This run uses the ASAP7 PDK with modified .lib files. The gates' delay, capacitance and power values were changed, so the results differ from those of the original ASAP7. The other PDK files (.lef, .gds, wire RC) are unchanged.

`config.mk`:
```
export PLATFORM = asap7
export DESIGN_NAME = calc_entry_ctrl
export DESIGN_NICKNAME = d
export VERILOG_FILES = /design/src/rtl/calc_pkg.sv /design/src/rtl/btn_debounce.sv /design/src/rtl/calc_entry_ctrl.sv
export SDC_FILE = /design/constraint.sdc
export NUM_CORES = 1
export LEC_CHECK = 0
export BUFFER_PORTS_ARGS = -buffer_cell BUFx2_ASAP7_75t_R
export CAP_MARGIN = 20
export CORE_MARGIN = 1
export CORE_UTILIZATION = 57
export CORNER = TC
export DETAILED_ROUTE_END_ITERATION = 16
export GPL_ROUTABILITY_DRIVEN = 1
export PLACE_DENSITY_LB_ADDON = 0.12
export SYNTH_ARGS = -nofsm -noshare
export SYNTH_HDL_FRONTEND = slang
export SYNTH_SLANG_ARGS = --single-unit
export TC_NLDM_LIB_FILES = /design/modified/asap7sc7p5t_AO_RVT_TT_nldm_211120.lib /design/modified/asap7sc7p5t_INVBUF_RVT_TT_nldm_220122.lib /design/modified/asap7sc7p5t_OA_RVT_TT_nldm_211120.lib /design/modified/asap7sc7p5t_SIMPLE_RVT_TT_nldm_211120.lib /design/modified/asap7sc7p5t_SEQ_RVT_TT_nldm_220123.lib
```
`constraint.sdc`:
```
# times in ps, capacitances in fF
create_clock -name clk -period 480 [get_ports clk]
set_input_delay 144 -clock clk [delete_from_list [all_inputs] [get_ports clk]]
set_output_delay 144 -clock clk [all_outputs]
set_load 3 [all_outputs]
```
`src/rtl/calc_pkg.sv`:
```
// Shared encodings for the calculator front end: entry phases and operator codes.
package calc_pkg;

   typedef enum logic [1:0] {
      PH_GET_A  = 2'd0,
      PH_GET_B  = 2'd1,
      PH_GET_OP = 2'd2,
      PH_DONE   = 2'd3
   } phase_e;

   localparam logic [1:0] OP_ADD = 2'd0;
   localparam logic [1:0] OP_SUB = 2'd1;
   localparam logic [1:0] OP_MUL = 2'd2;
   localparam logic [1:0] OP_DIV = 2'd3;

endpackage

```
`src/rtl/btn_debounce.sv`:
```
// Synchronises a raw push button, debounces it and emits a one-cycle pulse on
// each accepted press (release edges are silent).
module btn_debounce #(
   parameter int unsigned DB_CYCLES = 4
) (
   input  logic clk,
   input  logic reset,
   input  logic raw,
   output logic press
);

   localparam int unsigned CW = $clog2(DB_CYCLES) + 1;
   localparam logic [CW-1:0] CNT_LAST = CW'(DB_CYCLES - 1);

   logic          s1;
   logic          s2;
   logic          stable;
   logic [CW-1:0] cnt;

   // Level is accepted once s2 has disagreed with stable for DB_CYCLES samples in a row.
   always_ff @(posedge clk) begin
      if (reset) begin
         s1     <= 1'b0;
         s2     <= 1'b0;
         stable <= 1'b0;
         cnt    <= '0;
         press  <= 1'b0;
      end else begin
         s1    <= raw;
         s2    <= s1;
         press <= 1'b0;
         if (s2 != stable) begin
            if (cnt == CNT_LAST) begin
               stable <= s2;
               cnt    <= '0;
               press  <= s2;
            end else begin
               cnt <= cnt + CW'(1);
            end
         end else begin
            cnt <= '0;
         end
      end
   end

endmodule

```
`src/rtl/calc_entry_ctrl.sv`:
```
// Operand/operator entry sequencer: debounced enter/clear buttons step through
// A, B and operator capture, strobing the downstream registers one at a time.
module calc_entry_ctrl
   import calc_pkg::*;
#(
   parameter int unsigned BITS      = 8,
   parameter int unsigned DB_CYCLES = 4
) (
   input  logic            clk,
   input  logic            reset,
   input  logic [BITS-1:0] sw,
   input  logic [1:0]      op_sw,
   input  logic            btn_enter,
   input  logic            btn_clear,
   output logic [BITS-1:0] d_out,
   output logic [1:0]      op_out,
   output logic            load_a,
   output logic            load_b,
   output logic            load_op,
   output logic            reg_clear,
   output logic [1:0]      phase,
   output logic            done
);

   phase_e          state;
   phase_e          state_nxt;
   logic            enter_p;
   logic            clear_p;
   logic [BITS-1:0] d_nxt;
   logic [1:0]      op_nxt;
   logic            load_a_nxt;
   logic            load_b_nxt;
   logic            load_op_nxt;
   logic            reg_clear_nxt;

   btn_debounce #(.DB_CYCLES(DB_CYCLES)) u_db_enter (
      .clk   (clk),
      .reset (reset),
      .raw   (btn_enter),
      .press (enter_p)
   );

   btn_debounce #(.DB_CYCLES(DB_CYCLES)) u_db_clear (
      .clk   (clk),
      .reset (reset),
      .raw   (btn_clear),
      .press (clear_p)
   );

   // State and registered outputs.
   always_ff @(posedge clk) begin
      if (reset) begin
         state     <= PH_GET_A;
         d_out     <= '0;
         op_out    <= '0;
         load_a    <= 1'b0;
         load_b    <= 1'b0;
         load_op   <= 1'b0;
         reg_clear <= 1'b0;
      end else begin
         state     <= state_nxt;
         d_out     <= d_nxt;
         op_out    <= op_nxt;
         load_a    <= load_a_nxt;
         load_b    <= load_b_nxt;
         load_op   <= load_op_nxt;
         reg_clear <= reg_clear_nxt;
      end
   end

   // Next state; clear outranks a coincident enter.
   always_comb begin
      state_nxt = state;
      if (clear_p) begin
         state_nxt = PH_GET_A;
      end else if (enter_p) begin
         case (state)
            PH_GET_A:  state_nxt = PH_GET_B;
            PH_GET_B:  state_nxt = PH_GET_OP;
            PH_GET_OP: state_nxt = PH_DONE;
            PH_DONE:   state_nxt = PH_GET_A;
            default:   state_nxt = PH_GET_A;
         endcase
      end
   end

   // Next values of the registered outputs; data holds between captures.
   always_comb begin
      d_nxt         = d_out;
      op_nxt        = op_out;
      load_a_nxt    = 1'b0;
      load_b_nxt    = 1'b0;
      load_op_nxt   = 1'b0;
      reg_clear_nxt = 1'b0;
      if (clear_p) begin
         d_nxt         = '0;
         op_nxt        = '0;
         reg_clear_nxt = 1'b1;
      end else if (enter_p) begin
         case (state)
            PH_GET_A: begin
               d_nxt      = sw;
               load_a_nxt = 1'b1;
            end
            PH_GET_B: begin
               d_nxt      = sw;
               load_b_nxt = 1'b1;
            end
            PH_GET_OP: begin
               op_nxt      = op_sw;
               load_op_nxt = 1'b1;
            end
            default: begin
               d_nxt         = '0;
               op_nxt        = '0;
               reg_clear_nxt = 1'b1;
            end
         endcase
      end
   end

   assign phase = state;
   assign done  = (state == PH_DONE);

endmodule

```
`asap7_excerpts/config.mk`:
```
# Excerpt of asap7/config.mk
# A value set with ?= is a default, which the design's own settings replace.
export DONT_USE_CELLS          = *x1p*_ASAP7* *xp*_ASAP7*
export DONT_USE_CELLS          += SDF* ICG*
export IO_PLACER_H             ?= M4
export IO_PLACER_V             ?= M5
export PLACE_DENSITY ?= 0.60
export MIN_ROUTING_LAYER       ?= M2
export MIN_CLK_ROUTING_LAYER   ?= M4
export MAX_ROUTING_LAYER       ?= M7
```
`asap7_excerpts/tech.lef`:
```
# Excerpt of asap7/lef/asap7_tech_1x_201209.lef
LAYER M1
  TYPE ROUTING ;
  DIRECTION VERTICAL ;
  PITCH 0.036 ;
  WIDTH 0.018 ;
END M1
LAYER M2
  TYPE ROUTING ;
  DIRECTION HORIZONTAL ;
  WIDTH 0.018 ;
  PITCH 0.045 0.036 ;
END M2
LAYER M3
  TYPE ROUTING ;
  DIRECTION VERTICAL ;
  PITCH 0.036 ;
  WIDTH 0.018 ;
END M3
LAYER M4
  TYPE ROUTING ;
  DIRECTION HORIZONTAL ;
  PITCH 0.048 ;
  WIDTH 0.024 ;
END M4
LAYER M5
  TYPE ROUTING ;
  DIRECTION VERTICAL ;
  PITCH 0.048 ;
  WIDTH 0.024 ;
END M5
LAYER M6
  TYPE ROUTING ;
  DIRECTION HORIZONTAL ;
  PITCH 0.064 ;
  WIDTH 0.032 ;
END M6
LAYER M7
  TYPE ROUTING ;
  DIRECTION VERTICAL ;
  PITCH 0.064 ;
  WIDTH 0.032 ;
  TYPE ROUTING ;
  DIRECTION VERTICAL ;
END M7
# Excerpt of asap7/lef/asap7sc7p5t_28_R_1x_220121a.lef
SITE asap7sc7p5t
  CLASS CORE ;
  SIZE 0.054 BY 0.270 ;
END asap7sc7p5t
```
`asap7_excerpts/setRC.tcl`:
```
# Excerpt of asap7/setRC.tcl
# Resistance in kohm and capacitance in fF, per um of wire. Final timing uses extracted values instead.
set_layer_rc -layer M2 -resistance 4.62311E-02 -capacitance 1.84542E-01
set_layer_rc -layer M3 -resistance 3.63251E-02 -capacitance 1.53955E-01
set_layer_rc -layer M4 -resistance 2.03083E-02 -capacitance 1.89434E-01
set_layer_rc -layer M5 -resistance 1.93005E-02 -capacitance 1.71593E-01
set_layer_rc -layer M6 -resistance 1.18619E-02 -capacitance 1.76146E-01
set_layer_rc -layer M7 -resistance 1.25311E-02 -capacitance 1.47030E-01
set_wire_rc -signal -resistance 3.23151E-02 -capacitance 1.73323E-01
set_wire_rc -clock -resistance 5.13971E-02 -capacitance 1.44549E-01
```
`asap7_excerpts/modified/cells.lib`:
```
/* modified .lib: these are not the original PDK's values */
/* An excerpt, not the whole library; the values are the modified ones that the flow read. Cells:
   for some kinds of gate, the type with the most total area after synthesis of run 1. Some cells of
   the worst setup path after layout of run 1 are included. Some of that path's arcs have their
   delay table, with only the index points near the path's slews and loads. Further tables are
   examples, with their first few index points only. All files have the units and conditions of the
   first. Everything else is left out. */
/* /design/modified/asap7sc7p5t_AO_RVT_TT_nldm_211120.lib (modified) */
library (asap7sc7p5t_AO_RVT_TT_nldm_211120) {
  delay_model : table_lookup;
  capacitive_load_unit (1,ff);
  leakage_power_unit : "1pW";
  time_unit : "1ps";
  voltage_unit : "1V";
  nom_voltage : 0.7;
  lu_table_template (delay_template_7x7_x1) {
    variable_1 : input_net_transition;
    variable_2 : total_output_net_capacitance;
  }
  power_lut_template (power_template_7x7_x1) {
    variable_1 : input_transition_time;
    variable_2 : total_output_net_capacitance;
  }
  cell (AO32x1_ASAP7_75t_R) {
    area : 0.11664;
    leakage_power () {
      value : 121.327;
    }
    pin (Y) {
      direction : output;
      function : "(A1 * A2 * A3) + (B1 * B2)";
      timing () {
        related_pin : "A1";
        timing_sense : positive_unate;
        timing_type : combinational;
        cell_rise (delay_template_7x7_x1) {
          index_1 ("5, 10, 20");
          index_2 ("0.72, 1.44");
          values ( \
            "34.6403, 40.3856", \
            "36.6648, 42.494", \
            "41.4676, 47.2814" \
          );
        }
      }
      internal_power () {
        related_pin : "B2";
        when : "(!A1 * !A2 * !A3 * B1)";
        rise_power (power_template_7x7_x1) {
          index_1 ("5, 10");
          index_2 ("0.72, 1.44");
          values ( \
            "0.178755, 0.185239", \
            "0.174364, 0.180772" \
          );
        }
      }
    }
    pin (A1) {
      direction : input;
      capacitance : 0.457183;
    }
    pin (A2) {
      direction : input;
      capacitance : 0.379354;
    }
    pin (A3) {
      direction : input;
      capacitance : 0.423448;
    }
    pin (B1) {
      direction : input;
      capacitance : 0.403176;
    }
    pin (B2) {
      direction : input;
      capacitance : 0.365031;
    }
  }
}
/* /design/modified/asap7sc7p5t_INVBUF_RVT_TT_nldm_220122.lib (modified) */
library (asap7sc7p5t_INVBUF_RVT_TT_nldm_211120) {
  lu_table_template (delay_template_7x7_x1) {
    variable_1 : input_net_transition;
    variable_2 : total_output_net_capacitance;
  }
  cell (BUFx2_ASAP7_75t_R) {
    area : 0.0729;
    pin (Y) {
      direction : output;
      function : "A";
      timing () {
        related_pin : "A";
        timing_sense : positive_unate;
        timing_type : combinational;
        cell_fall (delay_template_7x7_x1) {
          index_1 ("10, 20, 40, 80");
          index_2 ("2.88, 5.76");
          values ( \
            "30.4244, 37.3194", \
            "35.133, 41.9403", \
            "43.7823, 50.7045", \
            "55.7336, 63.012" \
          );
        }
      }
    }
    pin (A) {
      direction : input;
      capacitance : 0.55565;
    }
  }
  cell (BUFx3_ASAP7_75t_R) {
    area : 0.08748;
    leakage_power () {
      value : 218.961;
    }
    pin (Y) {
      direction : output;
      function : "A";
    }
    pin (A) {
      direction : input;
      capacitance : 0.654774;
    }
  }
  cell (INVx1_ASAP7_75t_R) {
    area : 0.04374;
    leakage_power () {
      value : 81.8541;
    }
    pin (Y) {
      direction : output;
      function : "!A";
      timing () {
        related_pin : "A";
        timing_sense : negative_unate;
        timing_type : combinational;
        cell_rise (delay_template_7x7_x1) {
          index_1 ("5, 10");
          index_2 ("0.72, 1.44, 2.88");
          values ( \
            "5.94015, 8.46348, 13.3949", \
            "7.48145, 9.98967, 14.8891" \
          );
        }
      }
    }
    pin (A) {
      direction : input;
      capacitance : 0.502142;
    }
  }
}
/* /design/modified/asap7sc7p5t_OA_RVT_TT_nldm_211120.lib (modified) */
library (asap7sc7p5t_OA_RVT_TT_nldm_211120) {
  lu_table_template (delay_template_7x7_x1) {
    variable_1 : input_net_transition;
    variable_2 : total_output_net_capacitance;
  }
  cell (OA211x2_ASAP7_75t_R) {
    area : 0.11664;
    leakage_power () {
      value : 296.294;
    }
    pin (Y) {
      direction : output;
      function : "(A1 * B * C) + (A2 * B * C)";
      timing () {
        related_pin : "A1";
        timing_sense : positive_unate;
        timing_type : combinational;
        cell_rise (delay_template_7x7_x1) {
          index_1 ("5, 10, 20");
          index_2 ("1.44, 2.88, 5.76");
          values ( \
            "27.3517, 31.7045, 38.9721", \
            "28.8166, 33.175, 40.4339", \
            "32.0346, 36.3771, 43.6147" \
          );
        }
      }
    }
    pin (A1) {
      direction : input;
      capacitance : 0.380712;
    }
    pin (A2) {
      direction : input;
      capacitance : 0.403188;
    }
    pin (B) {
      direction : input;
      capacitance : 0.307173;
    }
    pin (C) {
      direction : input;
      capacitance : 0.315474;
    }
  }
}
/* /design/modified/asap7sc7p5t_SIMPLE_RVT_TT_nldm_211120.lib (modified) */
library (asap7sc7p5t_SIMPLE_RVT_TT_nldm_211120) {
  lu_table_template (delay_template_7x7_x1) {
    variable_1 : input_net_transition;
    variable_2 : total_output_net_capacitance;
  }
  power_lut_template (power_template_7x7_x1) {
    variable_1 : input_transition_time;
    variable_2 : total_output_net_capacitance;
  }
  cell (AND3x1_ASAP7_75t_R) {
    area : 0.08748;
    leakage_power () {
      value : 144.087;
    }
    pin (Y) {
      direction : output;
      function : "(A * B * C)";
      timing () {
        related_pin : "A";
        timing_sense : positive_unate;
        timing_type : combinational;
        cell_rise (delay_template_7x7_x1) {
          index_1 ("5, 10, 20");
          index_2 ("0.72, 1.44");
          values ( \
            "31.5406, 36.9873", \
            "33.4066, 38.9213", \
            "37.5337, 42.89" \
          );
        }
      }
      internal_power () {
        related_pin : "C";
        rise_power (power_template_7x7_x1) {
          index_1 ("5, 10, 20");
          index_2 ("0.72, 1.44, 2.88");
          values ( \
            "0.144225, 0.150516, 0.157278", \
            "0.139482, 0.145485, 0.152288", \
            "0.13249, 0.137937, 0.141316" \
          );
        }
      }
    }
    pin (A) {
      direction : input;
      capacitance : 0.548472;
    }
    pin (B) {
      direction : input;
      capacitance : 0.514304;
    }
    pin (C) {
      direction : input;
      capacitance : 0.51363;
    }
  }
  cell (NOR2x1_ASAP7_75t_R) {
    area : 0.08748;
    leakage_power () {
      value : 87.8072;
    }
    pin (Y) {
      direction : output;
      function : "(!A * !B)";
      timing () {
        related_pin : "A";
        timing_sense : negative_unate;
        timing_type : combinational;
        cell_fall (delay_template_7x7_x1) {
          index_1 ("40, 80, 160, 320");
          index_2 ("0.72, 1.44, 2.88");
          values ( \
            "24.6285, 29.9063, 38.1684", \
            "33.3015, 39.9956, 51.4058", \
            "45.0095, 54.194, 69.7196", \
            "61.637, 73.9447, 94.7175" \
          );
        }
      }
    }
    pin (A) {
      direction : input;
      capacitance : 0.831129;
    }
    pin (B) {
      direction : input;
      capacitance : 0.844259;
    }
  }
  cell (OR2x2_ASAP7_75t_R) {
    area : 0.08748;
    leakage_power () {
      value : 157.695;
    }
    pin (Y) {
      direction : output;
      function : "(A) + (B)";
      timing () {
        related_pin : "A";
        timing_sense : positive_unate;
        timing_type : combinational;
        cell_rise (delay_template_7x7_x1) {
          index_1 ("5, 10, 20");
          index_2 ("1.44, 2.88");
          values ( \
            "26.7268, 31.6003", \
            "29.2752, 34.1717", \
            "34.1395, 38.9728" \
          );
        }
      }
    }
    pin (A) {
      direction : input;
      capacitance : 0.496583;
    }
    pin (B) {
      direction : input;
      capacitance : 0.510349;
    }
  }
  cell (XOR2x2_ASAP7_75t_R) {
    area : 0.16038;
    leakage_power () {
      value : 222.544;
    }
    pin (Y) {
      direction : output;
      function : "(A * !B) + (!A * B)";
      timing () {
        related_pin : "A";
        timing_sense : positive_unate;
        timing_type : combinational;
        when : "!B";
        cell_rise (delay_template_7x7_x1) {
          index_1 ("5, 10");
          index_2 ("1.44, 2.88");
          values ( \
            "34.044, 39.8178", \
            "35.8269, 41.5966" \
          );
        }
      }
    }
    pin (A) {
      direction : input;
      capacitance : 0.828753;
    }
    pin (B) {
      direction : input;
      capacitance : 0.874828;
    }
  }
}
/* /design/modified/asap7sc7p5t_SEQ_RVT_TT_nldm_220123.lib (modified) */
library (asap7sc7p5t_SEQ_RVT_TT_nldm_220123) {
  lu_table_template (delay_template_7x7) {
    variable_1 : input_net_transition;
    variable_2 : total_output_net_capacitance;
  }
  power_lut_template (passive_power_template_7x1) {
    variable_1 : input_transition_time;
  }
  cell (DFFHQNx1_ASAP7_75t_R) {
    area : 0.2916;
    leakage_power () {
      value : 390.553;
    }
    pin (QN) {
      direction : output;
      function : "IQN";
      timing () {
        related_pin : "CLK";
        timing_sense : non_unate;
        timing_type : rising_edge;
        cell_rise (delay_template_7x7) {
          index_1 ("20, 40");
          index_2 ("5.76, 11.52, 23.04");
          values ( \
            "85.7929, 111.791, 162.008", \
            "91.7377, 117.751, 167.95" \
          );
        }
      }
    }
    pin (CLK) {
      direction : input;
      capacitance : 0.460494;
      internal_power () {
        when : "(!D * !QN)";
        fall_power (passive_power_template_7x1) {
          index_1 ("5, 10, 20");
          values ( \
            "0.923878, 0.918352, 0.908855" \
          );
        }
      }
    }
    pin (D) {
      direction : input;
      capacitance : 0.542057;
    }
    ff (IQN,IQNN) {
      clocked_on : "CLK";
      next_state : "!D";
    }
  }
}
```
(results with the modified .lib)
* Cells and area after synthesis of run 1, for the excerpt's cell types
** Instances and area
- DFFHQNx1 :: number 30, total area 8.748 um^2
- AND3x1 :: number 12, total area 1.050 um^2
- AO32x1 :: number 8, total area 0.933 um^2
- INVx1 :: number 21, total area 0.919 um^2
- XOR2x2 :: number 5, total area 0.802 um^2
- BUFx3 :: number 8, total area 0.700 um^2
- NOR2x1 :: number 7, total area 0.612 um^2
- BUFx2 :: number 4, total area 0.292 um^2
- OR2x2 :: number 3, total area 0.262 um^2
- OA211x2 :: number 2, total area 0.233 um^2
- other types (13) :: number 21, total area 2.449 um^2
- total :: number 121, total area 17.000 um^2

* Cell delays on the worst setup path of the routed design of run 1
Loads are pin plus wire capacitance. Wire resistance can move a delay away from a plain table lookup.
** Start of the path
- Path type :: reg2out
- Launch clock arrival :: 64.9 ps
** Arc by arc
- DFFHQNx1 :: timing arc CLK->QN, edges rise->rise, wire delay to the input 0.0 ps, input transition 32.3 ps, fanout 10, load 7.16 fF, arc delay 95.2 ps
- NOR2x1 :: timing arc A->Y, edges rise->fall, wire delay to the input 1.4 ps, input transition 82.8 ps, fanout 1, load 0.61 fF, arc delay 32.6 ps
- BUFx2 :: timing arc A->Y, edges fall->fall, wire delay to the input 0.0 ps, input transition 32.0 ps, fanout 1, load 3.14 fF, arc delay 40.8 ps
** End of the path
- Arrival time :: 235.4 ps
- Data required time :: 336.0 ps
- Setup slack :: 100.6 ps

(results with the modified .lib)
==> run_results.csv, run 1 <==
group,metric,value,unit
status,status,"finished, final reports clean",
global_routing,grtUsageTotal,5.73,%
global_routing,grt.m3_usage,10.6,%
critical_path,arrival,235,ps
clock_tree,clock_sinks,30,
critical_path,worstPathCellList,"NOR2x1 > BUFx2",
timing,holdWs,58.5,ps
floorplanning,die_w,7.46,µm
power_and_ir_drop,share_seq_of_total_power,70.7,%
critical_path,reg2reg_slack,244,ps
finish,num-fill-cells,158,
floorplanning,die-area,55.7,µm²
synth,synth_cell_type_count,23,
synth,yosys.area.top_type,"DFFHQNx1",
timing,worst_pin_slew,82.8,ps
power_and_ir_drop,max-vdd-ir-drop,4.49,mV
clock_tree,cts_root_buf,"BUFx2",
power_and_ir_drop,power_density,8730,nW/µm²
finish,fin_nets,158,
synth,synthTopCellsByCount,"DFFHQNx1 (30), INVx1 (21), AND3x1 (12)",
timing,fin_skew,4.62,ps
power_and_ir_drop,p_comb_share,3.6,%
routing,post_drt_wl_per_cell,1.29,µm
floorplanning,die_h,7.46,µm
synth,synth_area,17.0,µm²
finish,design_area,19.3,µm²
critical_path,crit_path_start_kind,"register",
synth,synth.top_cells.by_area,"DFFHQNx1 (51%), AND3x1 (6.2%), AO32x1 (5.5%)",
floorplanning,floorplan.initialDensity,61.4,%
timing,setup_viol,0,
clock_tree,holdBufCountCts,0,
synth,yosys_warnings,1,
synth,synth_nets,135,
finish,area_delta_synth_final,13.8,%
clock_tree,ctsResizeCount,0,
power_and_ir_drop,p_leak,24.4,nW
finish,diodes,0,
floorplanning,core,27.7,µm²
flow_run,cap_violations,0,
critical_path,rr_startpoint,"u_db_enter.press$_SDFF_PP0_",
worst_hold_path,worstHoldPathCells,1,
synth,ys_seq_area_share,51.5,%
critical_path,required,336,ps
floorplanning,ios,31,
synth,synth.most_common_cell,"DFFHQNx1",
clock_tree,h-tree-depth,2,
critical_path,worstSetupPathType,"register to primary output",
global_routing,top_usage_layer,"M2",
floorplanning,rows,19,
global_routing,grt.m2_usage,11.3,%
synth,syn_avg_cell_area,0.140,µm²
global_routing,grt_pass1_wl,411,µm
synth,synth-main-ff-cell,"DFFHQNx1",
critical_path,worstPathMaxFanout,10,
critical_path,slowest_delay,95,ps
timing,hold_viol,0,
critical_path,cp-end-kind,"primary output",
placement,dp.final_hpwl,180,µm
timing,post-route-period-util,79.0,%
clock_tree,cts_buffer_depth,2,
critical_path,critPathBufInv,1,
clock_tree,clk_latency,66,ps
power_and_ir_drop,intPower,145,µW
critical_path,critPathSlowestCell,"DFFHQNx1",
critical_path,r2r-end,"d_out[3]$_SDFFE_PP0P_",
power_and_ir_drop,switchingPower,24.3,µW
worst_hold_path,worstHoldStart,"u_db_clear.s1$_SDFF_PP0_",
timing,rsz0062_at_grt,"no",
power_and_ir_drop,p_sw_share,14.4,%
routing,finalWirelength,234,µm
routing,drtIter0Drc,9,
global_routing,grt_pass1_vias,1009,
global_routing,overflow,0,
placement,gp_congestion,0.476,
synth,synth_top_area_share,51.5,%
global_routing,use_m4,3.04,%
clock_tree,cts_buffers,5,
timing,relSlewSlack,74.1,%
timing,drv_slew,0,
timing,final.setup.tns,0,ps
clock_tree,cts_tree,"built",
routing,drt_first_pass_iters,2,
routing,drc,0,
clock_tree,clk_pin_slew,32,ps
power_and_ir_drop,p_clk_share,25.7,%
timing,min_period,379,ps
critical_path,cp_top_family,"flip-flops",
global_routing,grt_max_degree,15,
worst_hold_path,hp-class,"register to register",
synth,async_flop_share,0,%
timing,max_freq,2640,MHz
routing,dr_total_vias,1007,
clock_tree,postCtsSetupBuffers,0,
routing,viasPerCell,5.53,
placement,dpl_cell_area,18.9,µm²
worst_hold_path,hold_end,"u_db_clear.s2$_SDFF_PP0_",
finish,drive_gt1_share,37.5,%
critical_path,cp_num_cells,2,
critical_path,ff2ff_path_depth,3,
routing,ant_nets,0,
synth,syn_inst,121,
synth,synth-seq-cells,30,
placement,numPortBuffers,30,
## sequential cells by signal, summed over array words and instances, names as in the netlist, 2 cells and up
register,cells
u_db_enter.cnt,3
u_db_clear.cnt,3
d_out,8
op_out,2
phase,2
## layout make-up
type	instances	area, µm²	area share, %
clock inverter	2	0.0875	0.452
tap	38	1.11	5.73
inverter	22	1.02	5.28
clock buffer	5	0.365	1.88
multi-input combinational	55	5.83	30.1
sequential	30	8.75	45.2
timing repair buffer	30	2.19	11.3
## metal layers
| metal | wire (µm) | up-vias |
|---|---|---|
| M1 | - | 430 |
| M2 | 91 | 504 |
| M3 | 107 | 52 |
| M4 | 19 | 21 |
| M5 | 16 | 0 |
| M6 | 0 | 0 |
| M7 | 0 | - |
## metrics by stage
stage                     total power, mW  instances  setup WS, ps  utilization (%)
after floorplan                     0.130        121           129                -
after CTS                           0.170        182          97.9             69.8
after detailed placement            0.131        175           138             68.2
after global routing                0.173        182          89.1             69.8
after global placement              0.131        175           141             68.2
final                               0.169        182           101             69.8
## kinds of logic after synthesis
logic type	Yosys count	share of synthesized area, %
XOR/XNOR	5	4.72
buffers and inverters	36	14.2
flip-flops	30	51.5
AND/OR/NAND/NOR	34	19.0
AO/OA/AOI/OAI	16	10.6
## layout by cell type (no fill, tap or decap), drive strengths merged
cell and n:
AND2 5, AND3 12, AND4 2, AO21 1
AO32 8, AOI21 1, BUF 35, DFFHQN 30
INV 24, NOR2 7, NOR3 2, OA21 2
OA211 2, OAI21 2, OR2 3, OR3 1
OR5 2, XOR2 5
## power groups by stage
stage / registers [mW] / logic, mW / clock network, mW
final: 0.119 / 0.00616 / 0.0434
after global routing: 0.119 / 0.00640 / 0.0470
after CTS: 0.119 / 0.00620 / 0.0443
after detailed placement: 0.125 / 0.00620 / 0
after global placement: 0.125 / 0.00616 / 0
after floorplan: 0.125 / 0.00493 / 0
## worst max path at each step
stage / from / end / slack [ps]
6_report: phase[0]$_SDFFE_PP0P_ / done / 101
2_1_floorplan: reset / d_out[0]$_SDFFE_PP0P_ / 129
3_3_place_gp: reset / d_out[1]$_SDFFE_PP0P_ / 141
5_1_grt: phase[0]$_SDFFE_PP0P_ / done / 89
4_1_cts: phase[0]$_SDFFE_PP0P_ / done / 98
3_5_place_dp: reset / d_out[3]$_SDFFE_PP0P_ / 138
(Power assumes the default switching activity.)
==> run 2, diff against run 1 <==
--- a/config.mk
+++ b/config.mk
@@ -5,10 +5,11 @@
 export SDC_FILE = /design/constraint.sdc
 export NUM_CORES = 1
 export LEC_CHECK = 0
+export ABC_AREA = 1
 export BUFFER_PORTS_ARGS = -buffer_cell BUFx2_ASAP7_75t_R
 export CAP_MARGIN = 20
 export CORE_MARGIN = 1
-export CORE_UTILIZATION = 57
+export CORE_UTILIZATION = 49
 export CORNER = TC
 export DETAILED_ROUTE_END_ITERATION = 16
 export GPL_ROUTABILITY_DRIVEN = 1
==> constraint.sdc (replaced) <==
# times in ps, capacitances in fF
create_clock -name clk -period 316 [get_ports clk]
set_input_delay 94.8 -clock clk [delete_from_list [all_inputs] [get_ports clk]]
set_output_delay 94.8 -clock clk [all_outputs]
set_load 3 [all_outputs]
(results with the modified .lib)
==> run_results.csv, run 2 <==
group,metric,value,unit
status,status,"finished, final reports clean",
finish,fin_nets,205,
routing,ant_nets,0,
critical_path,rr_startpoint,"phase[1]$_SDFFE_PP0P_",
synth,yosys_warnings,1,
synth,synth_cell_type_count,19,
routing,wl_m2,106,µm
synth,synth_comb_area_leader,"simple AND/OR/NAND/NOR gates",
synth,async_flop_share,0,%
synth,ys_seq_area_share,45.6,%
critical_path,worstPathMaxFanout,4,
clock_tree,holdBufCountCts,0,
finish,drive_gt1_share,33.3,%
timing,fin_skew,4.50,ps
finish,final_common_cell,"INVx1",
synth,synth_area,19.2,µm²
clock_tree,h-tree-depth,2,
finish,num-fill-cells,195,
routing,drtIter0Drc,6,
placement,numPortBuffers,30,
finish,diodes,0,
floorplanning,rows,22,
timing,rsz0062_at_grt,"yes",
critical_path,r2r-end,"reg_clear$_SDFF_PP0_",
critical_path,worstSetupPathType,"register to primary output",
routing,post_drt_wl_per_cell,1.19,µm
timing,worst_pin_slew,80.9,ps
power_and_ir_drop,max-vdd-ir-drop,4.57,mV
finish,largest_reg_flops,8,
synth,synth_fa_ha_area_share,0,%
global_routing,grt_max_degree,10,
clock_tree,cts_tree,"built",
synth,synth_nets,166,
finish,design_area,23.5,µm²
synth,syn_avg_cell_area,0.126,µm²
synth,synth_top_area_share,45.6,%
clock_tree,clk_latency,66,ps
timing,min_period,309,ps
timing,holdWs,49.2,ps
floorplanning,die_w,8.26,µm
clock_tree,cts_buffer_depth,2,
finish,final_core_util,63.7,%
clock_tree,cts_root_buf,"BUFx2",
timing,max_freq,3240,MHz
critical_path,reg2reg_slack,81,ps
clock_tree,cts_buffers,5,
synth,yosys.area.top_type,"DFFHQNx1",
routing,finalWirelength,282,µm
timing,hold_viol,0,
synth,synthTopCellsByCount,"INVx1 (34), DFFHQNx1 (30), NOR2x1 (21)",
synth,synth-seq-cells,30,
timing,setup_viol,0,
finish,reg_top3,"d_out (8), u_db_clear.cnt (3), u_db_enter.cnt (3)",
timing,drv_slew,0,
worst_hold_path,worstHoldStart,"reset",
routing,dr_total_vias,1183,
routing,wl_m4,23,µm
critical_path,ff2ff_path_depth,5,
floorplanning,die-area,68.1,µm²
worst_hold_path,hp-class,"input pin to register",
synth,synth-main-ff-cell,"DFFHQNx1",
global_routing,grt_pass1_wl,490,µm
finish,area_delta_synth_final,22.5,%
placement,dpl_cell_area,22.4,µm²
synth,synthSimpleGateAreaFrac,25.4,%
critical_path,cp_num_cells,2,
power_and_ir_drop,p_leak,32.3,nW
routing,viasPerCell,5.01,
critical_path,arrival,214,ps
floorplanning,die_h,8.26,µm
critical_path,slowest_delay,91,ps
critical_path,cp-end-kind,"primary output",
global_routing,grt_pass1_vias,1248,
timing,relSlewSlack,74.7,%
synth,synth_compound_area_share,15.7,%
floorplanning,floorplan.initialDensity,52.0,%
critical_path,worstPathCellList,"NOR2x1 > BUFx3",
timing,post-route-period-util,97.6,%
critical_path,required,221,ps
placement,gp_congestion,0.468,
routing,drt_first_pass_iters,3,
power_and_ir_drop,p_total,284,µW
flow_run,cap_violations,0,
critical_path,cp_top_family,"flip-flops",
routing,drc,0,
global_routing,grtUsageTotal,5.71,%
critical_path,critPathBufInv,1,
placement,dp.final_hpwl,224,µm
worst_hold_path,hold_end,"u_db_enter.s2$_SDFF_PP0_",
critical_path,crit_path_start_kind,"register",
worst_hold_path,worstHoldPathCells,2,
floorplanning,ios,31,
routing,m3_length,137,µm
synth,synthXorXnorAreaFrac,0,%
clock_tree,clock_sinks,30,
finish,final_cell_mix,"INVx1 (35), BUFx2 (33), DFFHQNx1 (28)",
finish,largest-register,"d_out",
global_routing,overflow,0,
clock_tree,clk_pin_slew,36,ps
floorplanning,core,36.9,µm²
power_and_ir_drop,power_density,12100,nW/µm²
finish,seq_area,8.78,µm²
critical_path,critPathSlowestCell,"DFFHQNx2",
synth,synth.top_cells.by_area,"DFFHQNx1 (46%), NOR2x1 (9.6%), OAI21x1 (9.1%)",
synth,syn_inst,152,
finish,multiInputGateArea,7.87,µm²
synth,synth.most_common_cell,"INVx1",
==> run 2: cell count changes after synthesis, sizes merged, moves of 4 or more <==
cell,delta
INV,+20
NOR2,+15
OAI21,+13
NAND2,+10
BUF,-9
AO32,-8
AND3,-5
XOR2,-5
NOR3,+4
OAI22,+4
==> run 2: worst max-delay path by stage <==
| stage | from | end |
|---|---|---|
| 2_1_floorplan | phase[1]$_SDFFE_PP0P_ | done |
| 3_3_place_gp | reset | d_out[4]$_SDFFE_PP0P_ |
| 3_5_place_dp | reset | d_out[7]$_SDFFE_PP0P_ |
| 4_1_cts | phase[0]$_SDFFE_PP0P_ | done |
| 5_1_grt | phase[0]$_SDFFE_PP0P_ | done |
| 6_report | phase[0]$_SDFFE_PP0P_ | done |
==> run 2: logic make-up (layout without fill, tap and decap cells) <==
kind of cell	Yosys count	in the layout
compound gates	25	25
buf+inv	47	87
simple gates	50	50
flops	30	30
==> run 2: what timing repair did <==
action	CTS	global route
resized for setup	2	2
pin swaps	0	1
setup buffers	1	3
setup endpoints to repair	2	2
==> run 2: cell type report <==
type | instances | area share [%]
clock buffer | 6 | 2.30
sequential | 30 | 37.4
clock inverter | 2 | 0.497
multi-input combinational | 75 | 33.5
inverter | 42 | 8.81
tap | 44 | 5.46
timing repair buffer | 37 | 12.0
==> run 2: through the flow <==
stage | cells | TNS (ps) | setup slack, ps
after floorplan | 152 | 0 | 57.8
after CTS | 233 | 0 | 0.266
after global routing | 236 | -3.28 | -3.28
final | 236 | 0 | 7.47
after detailed placement | 224 | 0 | 47.2
after global placement | 224 | 0 | 53.6
==> run 2: metal layers <==
metal	vias up	track usage (%)	part of all wire (%)
M7	-	0	0
M6	0	0	0
M5	0	2.71	5.3
M4	21	3.13	8.2
M3	52	11.1	49
M2	580	11.2	38
M1	530	-	-
==> run 2: power breakdown <==
group | switching [mW] | internal [mW] | leakage [nW] | total, mW
combinational | 0.00443 | 0.00704 | 20.1 | 0.0115
clock | 0.0369 | 0.0540 | 0.784 | 0.0909
sequential | 0.000629 | 0.180 | 11.4 | 0.181
total | 0.0420 | 0.242 | 32.3 | 0.284
==> run 3, diff against run 2 <==
--- a/config.mk
+++ b/config.mk
@@ -6,7 +6,7 @@
 export NUM_CORES = 1
 export LEC_CHECK = 0
 export ABC_AREA = 1
-export BUFFER_PORTS_ARGS = -buffer_cell BUFx2_ASAP7_75t_R
+export BUFFER_PORTS_ARGS = -buffer_cell BUFx3_ASAP7_75t_R
 export CAP_MARGIN = 20
 export CORE_MARGIN = 1
 export CORE_UTILIZATION = 49
(results with the modified .lib)
==> run_results.csv, run 3 (synthesized netlist as in run 2, its figures left out) <==
group,metric,value,unit
clock_tree,clk_latency,66,ps
clock_tree,clock_sinks,30,
timing,hold_viol,0,
routing,post_drt_wl_per_cell,1.20,µm
finish,reg_top3,"d_out (8), u_db_clear.cnt (3), u_db_enter.cnt (3)",
power_and_ir_drop,max-vdd-ir-drop,3.55,mV
finish,diodes,0,
finish,largest-register,"d_out",
finish,num-fill-cells,207,
timing,setup_viol,0,
timing,holdWs,46.9,ps
power_and_ir_drop,p_sw_share,13.9,%
critical_path,worstPathMaxFanout,5,
routing,finalWirelength,278,µm
routing,dr_total_vias,1183,
finish,drive_gt1_share,32.1,%
timing,min_period,310,ps
status,status,"finished, final reports clean",
floorplanning,ios,31,
power_and_ir_drop,power_density,11900,nW/µm²
global_routing,use_m4,3.13,%
worst_hold_path,hold_end,"u_db_enter.s2$_SDFF_PP0_",
global_routing,overflow,0,
floorplanning,rows,22,
placement,dp.final_hpwl,226,µm
finish,fin_nets,202,
finish,seq_area,8.78,µm²
timing,setup_slack,5.80,ps
global_routing,grt_pass1_wl,486,µm
clock_tree,h-tree-depth,2,
critical_path,critPathSlowestCell,"DFFHQNx2",
finish,largest_reg_flops,8,
placement,dpl_worst_slack,38.7,ps
placement,dp.cells,223,
placement,numPortBuffers,30,
critical_path,slowest_delay,92,ps
critical_path,arrival,215,ps
timing,relSlewSlack,74.3,%
floorplanning,die_h,8.26,µm
timing,worst_pin_slew,82.3,ps
flow_run,cap_violations,0,
floorplanning,die_w,8.26,µm
finish,stdcell_count,231,
power_and_ir_drop,switchingPower,39.0,µW
routing,drt_first_pass_iters,2,
clock_tree,cts_root_buf,"BUFx2",
power_and_ir_drop,p_clk_share,30.6,%
timing,max_freq,3220,MHz
floorplanning,die-area,68.1,µm²
global_routing,top_usage_layer,"M3",
critical_path,reg2reg_slack,78,ps
timing,post-route-period-util,98.2,%
critical_path,r2r-end,"d_out[3]$_SDFFE_PP0P_",
routing,viasPerCell,5.12,
critical_path,ff2ff_path_depth,6,
power_and_ir_drop,intPower,241,µW
critical_path,worstPathCellList,"NOR2x1 > BUFx3",
timing,drv_slew,0,
routing,ant_nets,0,
clock_tree,cts_tree,"built",
floorplanning,floorplan.initialDensity,52.0,%
routing,drtIter0Drc,4,
global_routing,grt.m3_usage,11.5,%
global_routing,grt_pass1_vias,1196,
worst_hold_path,hp-class,"input pin to register",
clock_tree,cts_buffer_depth,2,
critical_path,cp-end-kind,"primary output",
critical_path,worstSetupPathType,"register to primary output",
power_and_ir_drop,share_seq_of_total_power,64.8,%
finish,multiInputGateArea,7.87,µm²
global_routing,grtUsageTotal,5.69,%
finish,area_delta_synth_final,22.7,%
critical_path,required,221,ps
worst_hold_path,worstHoldPathCells,2,
clock_tree,clk_pin_slew,33,ps
power_and_ir_drop,p_comb_share,4.6,%
power_and_ir_drop,p_leak,33.1,nW
critical_path,crit_path_start_kind,"register",
power_and_ir_drop,p_total,280,µW
routing,drc,0,
critical_path,rr_startpoint,"phase[1]$_SDFFE_PP0P_",
timing,rsz0062_at_grt,"yes",
placement,gp_congestion,0.481,
clock_tree,cts_buffers,5,
timing,fin_skew,5.84,ps
global_routing,grt_max_degree,13,
finish,final_cell_mix,"INVx1 (34), BUFx3 (34), DFFHQNx1 (28)",
floorplanning,core,36.9,µm²
global_routing,grt.m2_usage,10.8,%
worst_hold_path,worstHoldStart,"reset",
## run 3: metrics by stage
stage / area (µm²) / utilization [%] / setup TNS, ps
3_3_place_gp: 22.8 / 61.7 / 0
4_1_cts: 23.5 / 63.8 / 0
2_1_floorplan: 19.2 / - / 0
3_5_place_dp: 22.8 / 61.7 / 0
6_report: 23.5 / 63.8 / 0
5_1_grt: 23.5 / 63.8 / -6.12
## run 3: final cells by class
| class | count | share of cell area (%) |
|---|---|---|
| clock buffer | 6 | 2.29 |
| inverter | 42 | 8.80 |
| tap | 44 | 5.46 |
| multi-input combinational | 75 | 33.5 |
| timing repair buffer | 34 | 12.6 |
| sequential | 30 | 37.3 |
## run 3: power groups by stage
stage	registers, mW	clock network, mW	logic, mW
floorplan	0.189	0	0.00639
global placement	0.189	0	0.0128
detailed placement	0.189	0	0.0130
CTS	0.181	0.0870	0.0130
global route	0.181	0.0901	0.0133
finish	0.181	0.0856	0.0129
## run 3: how the worst max path moves through the flow
| stage | start | to | slack [ps] | cells past startpoint |
|---|---|---|---|---|
| 6_report | phase[0]$_SDFFE_PP0P_ | done | 6 | 2 |
| 5_1_grt | phase[0]$_SDFFE_PP0P_ | done | -6 | 2 |
| 4_1_cts | phase[0]$_SDFFE_PP0P_ | done | 2 | 2 |
| 3_5_place_dp | reset | d_out[4]$_SDFFE_PP0P_ | 39 | 6 |
| 3_3_place_gp | reset | d_out[7]$_SDFFE_PP0P_ | 44 | 6 |
| 2_1_floorplan | phase[1]$_SDFFE_PP0P_ | done | 58 | 2 |
## run 3: repair_timing
action                     4_1_cts  5_1_grt
gates cloned                     0        0
setup buffers                    2        0
pin swaps                        0        1
setup endpoints to repair        2        1
hold buffers                     0        0
gates resized for setup          2        0
## run 3: worst max-delay path, delay by kind of cell (launching register included)
kind	cells	cell delay [ps]
buffers and inverters	1	33
and+or+nand+nor	1	24
DFF	1	92
## run 3: per-layer routing
| metal | vias to the layer above | routed length, µm |
|---|---|---|
| M6 | 0 | 0 |
| M5 | 0 | 16 |
| M4 | 20 | 21 |
| M3 | 50 | 133 |
| M2 | 591 | 106 |
| M1 | 522 | - |
| M7 | - | 0 |
